===== src/rtl/snn_ctrl_if.sv =====
// -----------------------------------------------------------------------------
// snn_ctrl_if: bundles every non-clock/reset signal of snn_ctrl.
//
// Handshake semantics (all signals synchronous to clk):
//   rx_rdy / clr_rx_rdy : rx_rdy is a level "byte pending" flag from the UART
//                         receiver. A byte is transferred on a rising clk edge
//                         where rx_rdy and clr_rx_rdy are both high.
//                         clr_rx_rdy is a one-cycle acknowledge asserted only
//                         while the controller is idle. A pending byte is
//                         otherwise left untouched in the UART.
//   snn_start / snn_done: snn_start is a one-cycle request; snn_done is a level
//                         that is sampled on every clock while the core runs.
//                         digit must be valid whenever snn_done is high.
//   tx_start / tx_done  : tx_start is a one-cycle request with tx_data valid
//                         from that cycle until the next request. tx_done can
//                         be a pulse or a level and is sampled only while the
//                         controller waits for the transmitter.
//
// Modports: master = controller side (snn_ctrl), slave = environment side.
// -----------------------------------------------------------------------------
interface snn_ctrl_if #(
  parameter int ADDR_W = 10
);
  logic              rx_rdy;
  logic [7:0]        rx_data;
  logic              clr_rx_rdy;
  logic              ram_we;
  logic [ADDR_W-1:0] ram_addr;
  logic              ram_data;
  logic [ADDR_W-1:0] snn_addr;
  logic              snn_start;
  logic              snn_done;
  logic [3:0]        digit;
  logic              tx_start;
  logic [7:0]        tx_data;
  logic              tx_done;
  logic [3:0]        result;
  logic              busy;

  modport master (
    input  rx_rdy, rx_data, snn_addr, snn_done, digit, tx_done,
    output clr_rx_rdy, ram_we, ram_addr, ram_data, snn_start,
           tx_start, tx_data, result, busy
  );

  modport slave (
    output rx_rdy, rx_data, snn_addr, snn_done, digit, tx_done,
    input  clr_rx_rdy, ram_we, ram_addr, ram_data, snn_start,
           tx_start, tx_data, result, busy
  );
endinterface


===== src/rtl/snn_ctrl.sv =====
// -----------------------------------------------------------------------------
// snn_ctrl: top-level sequencer for one SNN inference pass.
//
// Flow: receive NUM_BYTES UART bytes and write them bit by bit (LSB first)
// into the 1-bit input-unit RAM; pulse snn_start; hand the RAM read address
// to the core (snn_addr) until snn_done; send the guessed digit as one ASCII
// byte ('0'..'9', '?' for digit > 9) and wait for the transmitter.
//
// Ports:
//   clk        system clock
//   rst        asynchronous, active-high reset
//   bus        snn_ctrl_if.master (UART rx/tx, input RAM, snn_core handshake,
//              result display, busy)
//   dbg_state  current FSM state encoding (observation only)
//
// Optional feature (macro SNN_CTRL_TIMEOUT_EN): a watchdog on the snn_done
// wait. After TIMEOUT_CYCLES RUN cycles without snn_done the controller
// transmits 'E' and leaves result unchanged. Without the macro RUN waits
// indefinitely.
// -----------------------------------------------------------------------------
module snn_ctrl #(
  parameter int NUM_BYTES      = 98,
  parameter int ADDR_W         = 10,
  parameter int TIMEOUT_CYCLES = 65536
) (
  input  logic              clk,
  input  logic              rst,
  snn_ctrl_if.master        bus,
  output logic [2:0]        dbg_state
);

  localparam int BYTE_W = $clog2(NUM_BYTES);

  typedef enum logic [2:0] {
    S_RX_WAIT = 3'd0,
    S_WRITE   = 3'd1,
    S_START   = 3'd2,
    S_RUN     = 3'd3,
    S_TX      = 3'd4,
    S_TX_WAIT = 3'd5
  } state_t;

  state_t            state, state_nx;
  logic [BYTE_W-1:0] byte_cnt;
  logic [2:0]        bit_cnt;
  logic [7:0]        shreg;
  logic [3:0]        result_q;
  logic [7:0]        tx_data_q;
  logic              timeout_hit;
  logic              last_byte;
  logic              last_bit;

  assign last_byte = (byte_cnt == BYTE_W'(NUM_BYTES - 1));
  assign last_bit  = (bit_cnt == 3'd7);

`ifdef SNN_CTRL_TIMEOUT_EN
  logic [16:0] wdog;

  // Cleared in START so the first RUN cycle sees zero.
  always_ff @(posedge clk or posedge rst) begin
    if (rst) begin
      wdog <= '0;
    end else if (state == S_START) begin
      wdog <= '0;
    end else if (state == S_RUN) begin
      wdog <= wdog + 17'd1;
    end
  end

  assign timeout_hit = (state == S_RUN) && (wdog == 17'(TIMEOUT_CYCLES - 1));
`else
  assign timeout_hit = 1'b0;
`endif

  // ASCII code of a digit; anything above 9 is reported as '?'.
  function automatic logic [7:0] digit_ascii(input logic [3:0] d);
    return (d <= 4'd9) ? (8'h30 + {4'h0, d}) : 8'h3F;
  endfunction

  // State register
  always_ff @(posedge clk or posedge rst) begin
    if (rst) begin
      state <= S_RX_WAIT;
    end else begin
      state <= state_nx;
    end
  end

  // Next state and combinational outputs
  always_comb begin
    state_nx       = state;
    bus.clr_rx_rdy = 1'b0;
    bus.ram_we     = 1'b0;
    bus.ram_addr   = '0;
    bus.ram_data   = 1'b0;
    bus.snn_start  = 1'b0;
    bus.tx_start   = 1'b0;
    case (state)
      S_RX_WAIT: begin
        if (bus.rx_rdy) begin
          bus.clr_rx_rdy = 1'b1;
          state_nx       = S_WRITE;
        end
      end
      S_WRITE: begin
        bus.ram_we   = 1'b1;
        // byte_cnt*8 + bit_cnt is a plain concatenation
        bus.ram_addr = ADDR_W'({byte_cnt, bit_cnt});
        bus.ram_data = shreg[0];
        if (last_bit) begin
          state_nx = last_byte ? S_START : S_RX_WAIT;
        end
      end
      S_START: begin
        bus.snn_start = 1'b1;
        bus.ram_addr  = bus.snn_addr;
        state_nx      = S_RUN;
      end
      S_RUN: begin
        bus.ram_addr = bus.snn_addr;
        if (bus.snn_done || timeout_hit) begin
          state_nx = S_TX;
        end
      end
      S_TX: begin
        bus.tx_start = 1'b1;
        state_nx     = S_TX_WAIT;
      end
      S_TX_WAIT: begin
        if (bus.tx_done) begin
          state_nx = S_RX_WAIT;
        end
      end
      default: state_nx = S_RX_WAIT;
    endcase
  end

  // Datapath registers
  always_ff @(posedge clk or posedge rst) begin
    if (rst) begin
      byte_cnt  <= '0;
      bit_cnt   <= '0;
      shreg     <= '0;
      result_q  <= '0;
      tx_data_q <= '0;
    end else begin
      case (state)
        S_RX_WAIT: begin
          if (bus.rx_rdy) begin
            shreg <= bus.rx_data;
          end
        end
        S_WRITE: begin
          shreg <= {1'b0, shreg[7:1]};
          if (last_bit) begin
            bit_cnt  <= '0;
            byte_cnt <= last_byte ? '0 : byte_cnt + 1'b1;
          end else begin
            bit_cnt <= bit_cnt + 3'd1;
          end
        end
        S_RUN: begin
          // snn_done has priority over a watchdog expiry in the same cycle
          if (bus.snn_done) begin
            result_q  <= bus.digit;
            tx_data_q <= digit_ascii(bus.digit);
          end else if (timeout_hit) begin
            tx_data_q <= 8'h45;
          end
        end
        default: ;
      endcase
    end
  end

  assign bus.result  = result_q;
  assign bus.tx_data = tx_data_q;
  assign bus.busy    = (state != S_RX_WAIT);
  assign dbg_state   = state;

endmodule


===== src/flat_wrapper.sv =====
// flat-port wrapper written by rule: the top's interface ports become plain ports
module snn_ctrl_flat 
#(
  parameter int NUM_BYTES      = 98,
  parameter int ADDR_W         = 10,
  parameter int TIMEOUT_CYCLES = 65536
)
  (clk, rst, dbg_state, bus_rx_rdy, bus_rx_data, bus_snn_addr, bus_snn_done, bus_digit, bus_tx_done, bus_clr_rx_rdy, bus_ram_we, bus_ram_addr, bus_ram_data, bus_snn_start, bus_tx_start, bus_tx_data, bus_result, bus_busy);
  snn_ctrl_if #(.ADDR_W(ADDR_W)) bus_i ();
  input  logic clk;
  input  logic rst;
  output logic [2:0] dbg_state;
  input wire logic [$bits(bus_i.rx_rdy)-1:0] bus_rx_rdy;
  input wire logic [$bits(bus_i.rx_data)-1:0] bus_rx_data;
  input wire logic [$bits(bus_i.snn_addr)-1:0] bus_snn_addr;
  input wire logic [$bits(bus_i.snn_done)-1:0] bus_snn_done;
  input wire logic [$bits(bus_i.digit)-1:0] bus_digit;
  input wire logic [$bits(bus_i.tx_done)-1:0] bus_tx_done;
  output wire logic [$bits(bus_i.clr_rx_rdy)-1:0] bus_clr_rx_rdy;
  output wire logic [$bits(bus_i.ram_we)-1:0] bus_ram_we;
  output wire logic [$bits(bus_i.ram_addr)-1:0] bus_ram_addr;
  output wire logic [$bits(bus_i.ram_data)-1:0] bus_ram_data;
  output wire logic [$bits(bus_i.snn_start)-1:0] bus_snn_start;
  output wire logic [$bits(bus_i.tx_start)-1:0] bus_tx_start;
  output wire logic [$bits(bus_i.tx_data)-1:0] bus_tx_data;
  output wire logic [$bits(bus_i.result)-1:0] bus_result;
  output wire logic [$bits(bus_i.busy)-1:0] bus_busy;
  assign bus_i.rx_rdy = bus_rx_rdy;
  assign bus_i.rx_data = bus_rx_data;
  assign bus_i.snn_addr = bus_snn_addr;
  assign bus_i.snn_done = bus_snn_done;
  assign bus_i.digit = bus_digit;
  assign bus_i.tx_done = bus_tx_done;
  assign bus_clr_rx_rdy = bus_i.clr_rx_rdy;
  assign bus_ram_we = bus_i.ram_we;
  assign bus_ram_addr = bus_i.ram_addr;
  assign bus_ram_data = bus_i.ram_data;
  assign bus_snn_start = bus_i.snn_start;
  assign bus_tx_start = bus_i.tx_start;
  assign bus_tx_data = bus_i.tx_data;
  assign bus_result = bus_i.result;
  assign bus_busy = bus_i.busy;
  snn_ctrl #(.NUM_BYTES(NUM_BYTES), .ADDR_W(ADDR_W), .TIMEOUT_CYCLES(TIMEOUT_CYCLES)) u_core (.clk(clk), .rst(rst), .bus(bus_i), .dbg_state(dbg_state));
endmodule

===== config.mk =====
export PLATFORM = asap7
export DESIGN_NAME = snn_ctrl_flat
export DESIGN_NICKNAME = d
export VERILOG_FILES = /design/src/rtl/snn_ctrl_if.sv /design/src/rtl/snn_ctrl.sv /design/src/flat_wrapper.sv
export SDC_FILE = /design/constraint.sdc
export NUM_CORES = 1
export LEC_CHECK = 0
export BUFFER_PORTS_ARGS = -buffer_cell BUFx2_ASAP7_75t_R
export CAP_MARGIN = 40
export CORE_MARGIN = 1.2
export CORE_UTILIZATION = 40
export CORNER = WC
export DETAILED_ROUTE_END_ITERATION = 8
export HOLD_SLACK_MARGIN = 8.0
export PLACE_DENSITY_LB_ADDON = 0.2
export SETUP_SLACK_MARGIN = 50.0
export SLEW_MARGIN = 20
export SYNTH_ARGS = -nofsm -noshare
export SYNTH_HDL_FRONTEND = slang
export SYNTH_SLANG_ARGS = --single-unit

===== constraint.sdc =====
# times in ps, capacitances in fF
create_clock -name clk -period 612 [get_ports clk]
set_input_delay 91.8 -clock clk [delete_from_list [all_inputs] [get_ports clk]]
set_output_delay 91.8 -clock clk [all_outputs]
set_load 10 [all_outputs]

# Yosys cells after proc, flatten, opt, wreduce, memory -nomap -nowiden
# Index checks and enable logic that the tools add are counted.
# word_totals
wordCells,48
register_bits,33
output_inout_bits,31
# classes
eq_ne,11
n_reduce_logical,8
magnitude_cmp,1
n_addsub,3
mux,19
# ops
operator,count
$mux 8,3
$pmux 10 s2,1
$pmux 3 s6,1
$pmux 8 s2,1
$mux 3,5
$eq 3x3->1 const B,3
$add 6x4->7 const A,1
$add 7x1->7 const B,1
$eq 7x7->1 const B,1
$mux 7,1
$eq 3x2->1 const B,2
$mux 1,6
$ne 2x2->1 const B,3
$reduce_and 2->1,3
$le 4x4->1 const B,1
$reduce_and 4->1,1
$add 3x1->3 const B,1
$eq 3x1->1 const B,1
$logic_not 3->1,1
$reduce_bool 3->1,1
$mux 2,1
$ne 2x1->1 const B,1
$reduce_bool 2->1,1
$reduce_or 2->1,1

# Logic depth before layout (Yosys ltp)
# Gate-level depths: netlist of run 1.
# depth
depth_word,4
depth_mapped,7

# Worst setup path before layout of run 1
# OpenSTA, ideal clock, no wires.
# synth_timing
kind,flip-flop to output port
start,"register u_core.state[1], in the netlist u_core.dbg_state[1]"
end,output port bus_ram_addr[1]
path_stages_with_launch,7
required_time_ps,520.2
path_slack_ps,158.4
arrival_time_ps,361.8
path_cell_list,DFFASRHQNx1 -> INVx2 -> OR3x2 -> INVx5 -> BUFx12f -> AO32x1 -> BUFx2
# synth_between
elab_chain_cells,3
elab_cells_between_ends,5
classes_between,eq/ne (3); mux (1); reduce/logical (1)
# synth_lines
item,line,text
from (decl),snn_ctrl.sv:43,"state_t state, state_nx;"
from (signal assigned),snn_ctrl.sv:85,state <= state_nx;
$eq 3x2->1,snn_ctrl.sv:98,case (state)
$reduce_or 2->1 (no source line),--,
$pmux 10 s2 (*),snn_ctrl.sv:98,
to (decl),flat_wrapper.sv:21,output wire logic [$bits(bus_i.ram_addr)-1:0] bus_ram_addr;
# Every way passes the cells marked *; elsewhere a longest branch is shown, timed or not.

# Worst setup path in the final report of run 1
# layout_timing
start,"register u_core.state[2], in the netlist u_core.dbg_state[2]"
end,output port bus_clr_rx_rdy
# layout_between
elab_chain_cells,2
# layout_lines
item,line,text
$logic_not 3->1,snn_ctrl.sv:98,
$mux 1,snn_ctrl.sv:98,
to (decl),flat_wrapper.sv:19,output wire logic [$bits(bus_i.clr_rx_rdy)-1:0] bus_clr_rx_rdy;
# Every way passes these cells.

==> results.txt, run 1 <==
- Synthesis produced a netlist whose cell count is 187.
* Cts bufs inserted: 5
- Cell type contributing the most total cell area after synthesis: DFFASRHQNx1
* Worst setup path class: reg -> out
* Maximum VDD drop: 1500 uV
* Horizontal die dimension: 10.4 um
* Post-route non-filler standard cell count: 320
- The floorplan step set the die height to 10.4 um.
- Of the cells placed in the final design, the portion with a size suffix greater than 1 is 0.382.
* Worst path max stage delay: 101 ps
* Ratio of final minimum period to clock period: 0.876
* HP Class: in -> reg
- GR Util All Layers: 0.0598
- The largest individual stage delay along the critical path comes from the cell DFFASRHQNx1.
- Number of cells traversed by the worst register-to-register path: 4
- Following the worst setup path forward leads to its endpoint at bus_clr_rx_rdy.
- Tracing the worst setup path back leads to its startpoint at u_core.dbg_state[2]$_DFFE_PP0P_.
- Setup violations remaining at the end of the flow were counted as 0.
* Stages on the worst setup path: 4
- In this run the critical register-to-register path is captured at u_core.bus.result[3]$_DFFE_PP0P_.
- Clock latency reported for the late side of the worst-skew pair: 76 ps
- The signal on the critical path passes through BUFx3 -> AND3x1 -> AND2x2 -> BUFx2.
- Post-Synthesis Cell Area: 25.6 um^2
- The startpoint identified for the worst register-to-register timing path is u_core.dbg_state[0]$_DFFE_PP0P_.
- Maximum clock rate: 1870 MHz
- Number of buffer cells added on primary ports: 55
* Synth cell types: 35
- The die covers 108 um^2.
- Subtracting the final worst setup slack from the clock period gives 536 ps.
* Via count of the first global-routing pass: 1,863
- By area the synthesized netlist is led by DFFASRHQNx1 (43%), AO32x1 (7.3%), INVx1 (5.1%).
- For this configuration, the core starts out at a cell density of 0.412.
- STA classifies the critical path startpoint as a flop.
- The share of the Yosys chip area taken by registers is 0.429.
- Count of pins over their slew limit: 0
- H-tree lvl count: 2
- Synth-to-Final Area Change: 23.5%
- Total of flip-flops plus latches after synthesis: 29
- Clock tree skew after final layout: 6.51 ps
- No sink is reached through more buffers than the 2 on the longest clock path.
- The root buffer cell chosen for the clock tree is BUFx2.
- Num Clock Sinks: 29
* Crit Path Max Fanout: 17
- In this run the remaining antenna-violating nets after routing total 0.
* Result of the run: complete, no violations
- At the end of routability-driven placement, the weighted congestion stood at 0.565.
* Overflow left after global routing: 0
- The pre-antenna-repair detailed-routing pass consisted of 2 iterations.
- Kind of capture point of the worst setup path: output port
- For the pin with the worst max-slew slack, the measured transition is 215 ps.
* Bufs and invs on worst path: 2
- Global-route wire length before repair: 849 um
- 58 I/O pins were placed.
- Avg Cell Area, Syn: 0.137 um^2
- Setup repair after global routing left no endpoint under its margin.
* Slew Limit Headroom: 0.328
* DRC: 0
* Power Density: 6610 mW/mm^2
- Reg2reg setup slack: 210 ps
* Worst hold path stage count: 2
- For this run, the post-layout net count is 288.
* CTS tree: built
* Non-Filler Cell Area, Final: 31.6 um^2
- DPL Wire Length: 406 um
- Area share of the largest cell type after synthesis: 0.429
* Max-cap violations: 0
- The number of hold-slack violations in the final timing report was 0.
* Count of inserted antenna diode cells: 0
- Total of warnings raised by yosys: 1
- Setup_tns: 0 ps
* Critical path's top delay family: simple AND/OR/NAND/NOR gates
- Core area: 62.2 um^2
- The detailed router finished its first iteration with 43 violations.
- Beginning of the worst hold path: bus_rx_data[7]
- Row cnt: 29
- Total via count after detailed routing: 1,965
* Arrival time of data at the critical path endpoint: 444 ps
- After detailed routing, the average wire length per cell comes to 1.67 um.
- Including well taps, the total number of placed cells is 309.
- Required time of the critical path: 520 ps
- Clock-pin slew was measured on the worst setup and hold paths at 47 ps.
- Entering global routing, the biggest net connects 30 pins.
- Summed over all layers, the routed wires come to 533 um.
* Routed vias/inst: 6.14
* Placed instance area: 30.6 um^2
- Leak: 0.312 uW
[synth_stat cells, drive strengths merged]
library cell  instances
INV                  34
DFFASRHQN            29
BUF                  22
AO32                 16
NAND2                14
OA21                 10
AO21                  7
AOI21                 7
OR3                   7
NOR2                  6
XNOR2                 6
AND2                  4
AND3                  4
AND4                  3
OR4                   3
NOR3                  2
OA211                 2
OA33                  2
OAI21                 2
AND5                  1
AO221                 1
AOI22                 1
OR2                   1
OR5                   1
TIEHI                 1
TIELO                 1
[power breakdown]
group	internal [uW]	switching [uW]
sequential	56.8	11.7
combinational	39.2	72.6
clock	12.0	16.5
[routing by layer]
| metal | GRT usage | wire length [um] | part of all wire |
|---|---|---|---|
| M2 | 0.121 | 191 | 0.36 |
| M3 | 0.114 | 255 | 0.48 |
| M4 | 0.0276 | 43 | 0.081 |
| M5 | 0.0320 | 42 | 0.079 |
| M6 | 0 | 0 | 0 |
| M7 | 0 | 0 | 0 |
[worst register-to-register path, delay by kind of cell, from the launching register on]
family / cells / stage delay [ps]
AND/OR/NAND/NOR: 2 / 179
flip-flops: 1 / 103
buffers and inverters: 1 / 57
AO/OA/AOI/OAI: 1 / 39
[timing repair]
action | 4_1_cts | 5_1_grt
pin swaps | 0 | 0
setup buffers | 2 | 0
resized for setup | 1 | 1
endpoints found under the hold margin | 0 | 0
hold buffers | 0 | 0
gates cloned | 0 | 1
setup endpoints to repair | 11 | 1
[state kept, by name (all words and copies together), names as in the netlist]
signal and cells:
u_core.bit_cnt 3, u_core.bus.tx_data 4, u_core.shreg 8, u_core.bus.result 4
u_core.byte_cnt 7, u_core.dbg_state 3
[cell type report]
cell class	instances	area [um^2]
clock buffers	6	0.539
clock inverters	2	0.160
fillers	355	30.5
inverters	34	1.69
multi-input cells	100	10.7
flip-flops and latches	29	11.0
well taps	58	1.69
tie cells	31	1.36
repair buffers	59	4.40
repair inverters	1	0.0583
[worst min-delay path by stage]
stage / endpoint / slack (ps)
4_1_cts: u_core.shreg[7]$_DFFE_PP0P_ / 37
3_3_place_gp: u_core.shreg[2]$_DFFE_PP0P_ / 82
2_1_floorplan: u_core.bus.tx_data[4]$_DFFE_PP0P_ / 78
6_report: u_core.shreg[7]$_DFFE_PP0P_ / 40
3_5_place_dp: u_core.bus.tx_data[4]$_DFFE_PP0P_ / 81
5_1_grt: u_core.shreg[7]$_DFFE_PP0P_ / 32
[per-stage QoR]
| step | total power [uW] | utilization | worst slack (ps) | hold WS (ps) |
|---|---|---|---|---|
| after floorplan | 170 | - | 158 | 78.2 |
| after global placement | 180 | 0.492 | 111 | 81.8 |
| after detailed placement | 181 | 0.492 | 100 | 80.8 |
| after CTS | 209 | 0.507 | 54.3 | 37.2 |
| after global routing | 217 | 0.509 | 58.5 | 32.3 |
| final | 209 | 0.509 | 75.9 | 40.0 |
[kinds of logic after synthesis]
| kind of cell | synth area share |
|---|---|
| flip-flops | 0.429 |
| AO/OA/AOI/OAI | 0.210 |
| other | 0.00342 |
| buffers and inverters | 0.149 |
| AND/OR/NAND/NOR | 0.171 |
| XOR/XNOR | 0.0376 |
[layout by cell type (no fill, tap or decap), types with 2 or more instances in the layout]
cell and n:
AOI21x1 7, INVx2 4, NOR3x1 2, OA21x2 10, AND4x1 3, BUFx2 61, AND3x1 4, NOR2x1 5
OR4x1 3, AO32x1 16, AO21x1 7, TIEHIx1 29, XNOR2x2 6, OR3x1 6, TIELOx1 2, DFFASRHQNx1 29
BUFx3 2, INVx1 29, OA211x2 2, OAI21x1 2, AND2x2 4, NAND2x1 14, OA33x2 2
Power figures use the tool's default switching activity.
==> run 2: changes to the inputs <==
--- a/config.mk
+++ b/config.mk
@@ -7,6 +7,8 @@
 export LEC_CHECK = 0
 export BUFFER_PORTS_ARGS = -buffer_cell BUFx2_ASAP7_75t_R
 export CAP_MARGIN = 40
+export CELL_PAD_IN_SITES_DETAIL_PLACEMENT = 0
+export CELL_PAD_IN_SITES_GLOBAL_PLACEMENT = 1
 export CORE_MARGIN = 1.2
 export CORE_UTILIZATION = 40
 export CORNER = WC
==> results.txt, run 2 (synthesis gave the netlist of run 1 again) <==
- The maximum clock insertion buffer count was 2 (unchanged).
- The number of cells on the worst hold path came to 2 (unchanged).
* Clock latency reported for the late side of the worst-skew pair: 76 ps (about the same)
- Total via count after detailed routing: 1,938 (-1.4%)
* Part of the power in combinational logic: 0.532 (-0.004)
* Count of inserted antenna diode cells: 0 (unchanged)
* Number of hold buffers added after CTS: 0 (unchanged)
- The minimum setup slack among reg-to-reg paths is 210 ps (about the same).
* Worst hold-check slack: 41.2 ps (+1.22 ps)
- Cts bufs inserted: 5 (unchanged)
- STA classifies the critical path startpoint as a flop.
- Floorplan die height: 10.4 um (unchanged)
- Crit Path Max Fanout: 17 (unchanged)
* Via count of the first global-routing pass: 1,869 (+0.32%)
* Cell-internal power: 109 uW (+0.87%)
- Max FFs per register: 8 (unchanged)
- Non-Filler Cell Area, Final: 31.6 um^2 (about the same)
- Count of pins over their slew limit: 0 (unchanged)
* Leading cell types in the layout, fill and taps excluded: BUFx2 (61), INVx1 (29), DFFASRHQNx1 (29), TIEHIx1 (29), AO32x1 (16)
- The power density over the cells was 6630 mW/mm^2 (+0.28%).
* Max-cap violations: 0 (unchanged)
- Setup_tns: 0 ps (unchanged)
* Length of routed wiring on M2: 201 um (+5.2%)
- The detailed-routed wire length on M3 came to 244 um (-4.3%).
- The data arrival time at the worst-slack endpoint is 443 ps (-2 ps).
- Worst setup path endpoint: bus_clr_rx_rdy
- In this run the critical register-to-register path is launched from u_core.dbg_state[0]$_DFFE_PP0P_.
- The routed wire length was 529 um (-0.75%).
- The wire length on M4 was 45 um (+4.7%).
* Maximum clock rate: 1870 MHz (+0.30%)
* Horizontal die dimension: 10.4 um (unchanged)
- The core region area is 62.2 um^2 (unchanged).
* Net switching power figure: 100 uW (-0.26%)
- Number of cells traversed by the worst register-to-register path: 4 (unchanged)
* Leak: 0.313 uW (+0.19%)
- The switching fraction of total power was 0.479 (-0.00281).
* Fraction of final layout cells with drive strength greater than 1: 0.382 (unchanged)
- Beginning of the worst hold path: bus_rx_data[7]
* Num Clock Sinks: 29 (unchanged)
- The number of vias per cell was 6.06 (-1.4%).
- Count of TritonRoute iterations in the first routing pass: 3 (+1)
- Die Area: 108 um^2 (unchanged)
* Time the worst path needs with I/O delays and setup: 535 ps (-1.62 ps)
- RR Endpoint: u_core.bus.result[1]$_DFFE_PP0P_
* Global-route wire length before repair: 847 um (-0.24%)
- In this run the worst setup path begins at u_core.dbg_state[2]$_DFFE_PP0P_.
- The weighted congestion at the end of routability-driven global placement was 0.580 (+2.7%).
- Number of buffer cells added on primary ports: 55 (unchanged)
* H-tree lvl count: 2 (unchanged)
* Largest registers: u_core.shreg (8), u_core.byte_cnt (7)
* Required time of the critical path: 520 ps (about the same)
- The core utilization of the finished layout came to 0.509 (about the same).
- The initial detailed-routing violation count came to 40 (-7.0%).
* Clock tree skew after final layout: 7.85 ps (+1.35 ps)
- Ratio of final minimum period to clock period: 0.873 (-0.00264)
- Average wire length per cell after detail routing: 1.65 um (-0.75%)
- The number of top-level pins was 58 (unchanged).
- The total grt overflow was 0 (unchanged).
- Net count, final: 288 (unchanged)
* Clock slew seen by the registers of the worst setup and hold paths: 48 ps (+2 ps)
* Clk network pwr share: 0.139 (+0.003)
- The worst-case vdd ir drop was 1430 uV (-4.3%).
- Result of the run: complete, no violations
* Final Total Pwr: 210 uW (+0.32%)
* Remaining number of nets flagged by the antenna check after routing: 0 (unchanged)
- The sequential share of power came to 0.329 (about the same).
- DPL Wire Length: 406 um (+0.20%)
- The number of hold-slack violations in the final timing report is 0 (unchanged).
* Pin count of the biggest net entering global routing: 30 (unchanged)
* Slew Limit Headroom: 0.321 (-0.00776)
- The global router's overall resource usage came to 0.0603 (+0.000481).
- The total placed instance area was 30.6 um^2 (unchanged).
- Register containing the most flip-flops in the final layout: u_core.shreg
- The relative area change from synthesis to final layout is 23.5% (about the same).
- HP Class: in -> reg
* RSZ-0062 raised after global routing: false
- The setup violation total in the final timing report was 0 (unchanged).
- The initial cell density of the core came to 0.412 (unchanged).
- Kind of capture point of the worst setup path: output port
- Worst Max-Slew Pin Slew: 217 ps (+2.48 ps)
- TritonCTS built the clock tree.
* Clock root buffer: BUFx2
- Most common cell after layout, fill and taps aside: BUFx2
- The remaining routing DRC violations was 0 (unchanged).
* Worst setup path class: reg -> out
- Row cnt: 29 (unchanged)
[run 2: cell type report]
type	instances	area (um^2)
fillers	364	30.5
repair inverters	1	0.0583
clock buffers	6	0.569
repair buffers	59	4.40
multi-input cells	100	10.7
flip-flops and latches	29	11.0
tie cells	31	1.36
well taps	58	1.69
clock inverters	2	0.146
inverters	34	1.69
[run 2: through the flow]
step / setup WS [ps] / cells
final: 77.5 / 320
after global routing: 56.5 / 320
after CTS: 56.4 / 319
after detailed placement: 104 / 309
after global placement: 108 / 309
after floorplan: 158 / 216
[run 2: worst min path at each step]
| stage | slack [ps] | end |
|---|---|---|
| after floorplan | 78 | u_core.bus.tx_data[4]$_DFFE_PP0P_ |
| after global placement | 81 | u_core.shreg[5]$_DFFE_PP0P_ |
| after detailed placement | 81 | u_core.bus.tx_data[4]$_DFFE_PP0P_ |
| after CTS | 38 | u_core.shreg[7]$_DFFE_PP0P_ |
| after global routing | 34 | u_core.bus.result[0]$_DFFE_PP0P_ |
| final | 41 | u_core.shreg[7]$_DFFE_PP0P_ |
[run 2: repair_timing]
| item | 4_1_cts | 5_1_grt |
|---|---|---|
| pin swaps | 0 | 0 |
| endpoints found under the setup margin | 10 | 1 |
| setup buffers | 2 | 0 |
| endpoints found under the hold margin | 0 | 0 |
| resized for setup | 1 | 1 |
| gates cloned | 0 | 1 |
[run 2: routing by layer]
layer	up-vias	global-route usage	part of all wire
M4	44	0.0265	0.085
M5	0	0.0309	0.072
M1	741	-	-
M7	-	0	0
M6	0	0	0
M2	1043	0.133	0.38
M3	110	0.108	0.46
[run 2: worst max-delay path, stage by stage, from the launching register on]
cell         delay (ps)
DFFASRHQNx1         101
BUFx3                58
AND3x1               78
AND2x2               60
BUFx2                66
[run 2: power by group through the flow]
stage / clock (uW) / sequential (uW) / combinational, uW
after floorplan: 0 / 68.2 / 102
after global placement: 0 / 70.0 / 110
after detailed placement: 0 / 70.2 / 111
after CTS: 29.8 / 68.9 / 111
after global routing: 31.7 / 70.1 / 116
final: 29.2 / 68.9 / 112
==> run 3: changes to the inputs <==
--- a/config.mk
+++ b/config.mk
@@ -5,6 +5,7 @@
 export SDC_FILE = /design/constraint.sdc
 export NUM_CORES = 1
 export LEC_CHECK = 0
+export ABC_AREA = 1
 export BUFFER_PORTS_ARGS = -buffer_cell BUFx2_ASAP7_75t_R
 export CAP_MARGIN = 40
 export CELL_PAD_IN_SITES_DETAIL_PLACEMENT = 0
@@ -14,7 +15,7 @@
 export CORNER = WC
 export DETAILED_ROUTE_END_ITERATION = 8
 export HOLD_SLACK_MARGIN = 8.0
-export PLACE_DENSITY_LB_ADDON = 0.2
+export PLACE_DENSITY = 0.87
 export SETUP_SLACK_MARGIN = 50.0
 export SLEW_MARGIN = 20
 export SYNTH_ARGS = -nofsm -noshare
==> results.txt, run 3 <==
- The post-CTS setup buffer count came to 7 (+5).
- Final Hold Viols: 0 (unchanged)
- The total placed instance area is 34.6 um^2 (+13%).
- The post-route worst hold slack came to 41.9 ps (+0.735 ps).
* Leak: 0.366 uW (+17%)
* Time the worst path needs with I/O delays and setup: 519 ps (-15.6 ps)
- The sequential element share of the synthesized area was 0.371 (-0.0589).
- The setup violation total in the final timing report was 0 (unchanged).
- The remaining routing DRC violations is 0 (unchanged).
* Remaining number of nets flagged by the antenna check after routing: 0 (unchanged)
- The wire length on M4 is 52 um (+16%).
* Bufs and invs on worst path: 3 (+1)
* Detailed Route Iter0 Violations: 25 (-38%)
- Count of TritonRoute iterations in the first routing pass: 3 (unchanged)
- CTS placed an instance of BUFx2 at the clock tree root.
- Following the worst setup path forward leads to its endpoint at bus_ram_data.
* Total wire length: 563 um (+6.4%)
* Total of flip-flops plus latches after synthesis: 29 (unchanged)
* Worst Max-Slew Pin Slew: 192 ps (-25.1 ps)
- Critical path's top delay family: buffers and inverters
- Kind of capture point of the worst setup path: output port
- Horizontal die dimension: 11.0 um (+5.9%)
* Slowest cell on crit path: DFFASRHQNx1
- The commonest cells after synthesis are NOR2x1 (38), INVx1 (32), DFFASRHQNx1 (29), NAND2x1 (17), BUFx2 (15).
- Stages on the worst setup path: 5 (+1)
* Maximum clock rate: 1930 MHz (+3.0%)
- The detailed-routed wire length on M3 is 268 um (+9.8%).
- The latest clock arrival within the worst-skew pair came to 75 ps (about the same).
* Max-cap violations: 0 (unchanged)
* Number of buffers on the longest clock path: 2 (unchanged)
- Leading cell type by number of instances after synthesis: NOR2x1
- By startpoint and endpoint, the worst setup path is classified as reg -> out.
* RR Endpoint: u_core.shreg[2]$_DFFE_PP0P_
- The number of global-route vias before repair came to 2,013 (+7.7%).
- In the layout the commonest cells are BUFx2 (66), NOR2x1 (38), INVx1 (31).
- Largest registers: u_core.shreg (8), u_core.byte_cnt (7)
- DPL Wire Length: 449 um (+10%)
- The depth of the most critical reg-to-reg path came to 7 (+3).
* Post-Synthesis Cells: 221 (+18%)
- Area share of the largest cell type after synthesis: 0.371 (-0.0589)
* Avg Cell Area, Syn: 0.134 um^2 (-1.9%)
- Pin count of the biggest net entering global routing: 30 (unchanged)
* Cell type contributing the most total cell area after synthesis: DFFASRHQNx1
* Most common cell after layout, fill and taps aside: BUFx2
* Arrival time of data at the critical path endpoint: 427 ps (-16 ps)
* Routed vias/inst: 5.67 (-6.3%)
- The weighted congestion at the end of routability-driven global placement is 0.557 (-4.0%).
* Fraction of final layout cells with drive strength greater than 1: 0.357 (-0.0250)
* Setup_tns: 0 ps (unchanged)
- The count of standard-cell rows is 31 (+6.9%).
- The number of antenna repair diodes was 0 (unchanged).
* Length of routed wiring on M2: 207 um (+3.0%)
* Reg2reg setup slack: 199 ps (-11 ps)
* CTS tree: built
* H-tree lvl count: 2 (unchanged)
- By area, the combinational part of the netlist is dominated by simple AND/OR/NAND/NOR gates.
- The delay of the slowest cell on the worst path came to 113 ps (+11 ps).
- The register with the most flip-flops in the final layout is u_core.shreg.
* Average wire length per cell after detail routing: 1.56 um (-5.9%)
- XOR/XNOR share of the synthesized area: 0.0216 (-0.0160)
* Power Density: 7030 mW/mm^2 (+6.0%)
- The share of synthesized registers carrying an async set or reset is 1.00 (unchanged).
- The worst setup path is launched from a flop.
- The total CTS buffers is 5 (unchanged).
- The vertical extent of the die is 11.0 um (+5.9%).
- The highest fanout seen on the critical path is 7 (-10).
* Setup crit start: u_core.dbg_state[1]$_DFFE_PP0P_
- Global-route wire length before repair: 879 um (+3.8%)
- The global router's overall resource usage came to 0.0564 (-0.00386).
- Required time of the critical path: 520 ps (about the same)
* Total via count after detailed routing: 2,054 (+6.0%)
* Net count, final: 326 (+13%)
* Clock tree skew after final layout: 7.32 ps (-0.531 ps)
* Number of hold buffers added after CTS: 0 (unchanged)
* Synth cell types: 37 (+5.7%)
- The flow ran to the end, and the final reports show no timing, DRC or antenna violations.
* Non-Filler Cell Area, Final: 36.1 um^2 (+14%)
* Core area: 71.4 um^2 (+15%)
- Synth-to-Final Area Change: 21.6%
- Max FFs per register: 8 (unchanged)
* RSZ-0062 raised after global routing: false
- Num Clock Sinks: 29 (unchanged)
- Most instantiated flip-flop cell in the synthesis netlist: DFFASRHQNx1
* R2r startpoint: u_core.dbg_state[1]$_DFFE_PP0P_
* Most common cell on crit path: BUFx2
* Die Area: 121 um^2 (+12%)
- Post-Synthesis Cell Area: 29.7 um^2 (+16%)
* Slew Limit Headroom: 0.399 (+0.0783)
- The compound-gate portion of the synthesized area came to 0.176 (-0.0336).
- Maximum VDD drop: 1530 uV (+7.2%)
* HP Class: in -> reg
- The post-layout total power is 254 uW (+21%).
- Cell-by-cell listing of the critical path: BUFx3 -> NAND3x2 -> BUFx2 -> NOR2x1 -> BUFx2
* Synthesized-area fraction occupied by and/or/nand/nor cells: 0.276 (+0.104)
* Adder-Cell Fraction of Synth Area: 0 (unchanged)
- The quantity of gates resized following cts was 0 (-1).
* Clock slew seen by the registers of the worst setup and hold paths: 46 ps (-2 ps)
- Total of warnings raised by yosys: 1 (unchanged)
- The number of top-level pins was 58 (unchanged).
* Initial Utilization: 0.415 (+0.00356)
- The count of input and output buffers was 55 (unchanged).
- Cells taking the most area after synthesis: DFFASRHQNx1 (37%), NOR2x1 (11%), NAND2x1 (5.0%)
- Count of pins over their slew limit: 0 (unchanged)
* Ratio of final minimum period to clock period: 0.848 (-0.0256)
- Overflow left after global routing: 0 (unchanged)
* Filler Cell Count: 420 (+15%)
run 3: cell count changes after synthesis, moves of 4 or more:
cell and change:
XOR2x2 +4, NOR2x2 +4, XNOR2x2 -6, OR3x1 -5, OAI22x1 +4, OA21x2 -5
NOR2x1 +33, OAI21x1 +5, AO32x1 -7
run 3: worst min-delay path by stage:
| stage | end | startpoint | cells after the start | slack, ps |
|---|---|---|---|---|
| after global placement | u_core.bus.tx_data[4]$_DFFE_PP0P_ | u_core.bus.tx_data[4]$_DFFE_PP0P_ | 1 | 81 |
| after global routing | u_core.shreg[7]$_DFFE_PP0P_ | bus_rx_data[7] | 2 | 35 |
| after floorplan | u_core.bus.tx_data[4]$_DFFE_PP0P_ | u_core.bus.tx_data[4]$_DFFE_PP0P_ | 1 | 78 |
| after CTS | u_core.shreg[7]$_DFFE_PP0P_ | bus_rx_data[7] | 2 | 39 |
| final | u_core.shreg[7]$_DFFE_PP0P_ | bus_rx_data[7] | 2 | 42 |
| after detailed placement | u_core.bus.tx_data[4]$_DFFE_PP0P_ | u_core.bus.tx_data[4]$_DFFE_PP0P_ | 1 | 82 |
run 3: report_power, final:
part / leakage [uW] / internal (uW) / switching (uW)
Combinational: 0.283 / 48.2 / 102
Clock: 0.0140 / 17.0 / 16.4
Sequential: 0.0693 / 58.8 / 10.7
run 3: stage by stage:
step           instances  setup WS [ps]  utilization
2_1_floorplan        250            167            -
4_1_cts              362           91.8        0.505
3_3_place_gp         347            120        0.484
6_report             362           93.1        0.505
3_5_place_dp         347            116        0.484
5_1_grt              362           75.3        0.505
run 3: kinds of logic (layout without fill, tap and decap cells):
logic type                after synthesis  after routing
other                                   2             31
xor gates and xnor gates                4              4
buffers and inverters                  62            112
DFF                                    29             29
AOI/OAI and AO/OA                      45             45
and+or+nand+nor                        79             79
run 3: final cells by class:
class | count | area, um^2 | share of cell area
multi-input combinational | 128 | 14.0 | 0.389
sequential | 29 | 11.0 | 0.305
timing repair buffer | 65 | 4.91 | 0.136
inverter | 39 | 2.13 | 0.0590
tap | 62 | 1.81 | 0.0501
tie | 31 | 1.36 | 0.0376
clock buffer | 7 | 0.744 | 0.0206
clock inverter | 1 | 0.102 | 0.00283
run 3: layer usage:
| layer | GRT usage | vias to the layer above | share of wire |
|---|---|---|---|
| M7 | 0 | - | 0 |
| M6 | 0 | 0 | 0 |
| M5 | 0.0242 | 0 | 0.062 |
| M4 | 0.0247 | 41 | 0.092 |
| M3 | 0.111 | 111 | 0.48 |
| M2 | 0.116 | 1096 | 0.37 |
| M1 | - | 806 | - |
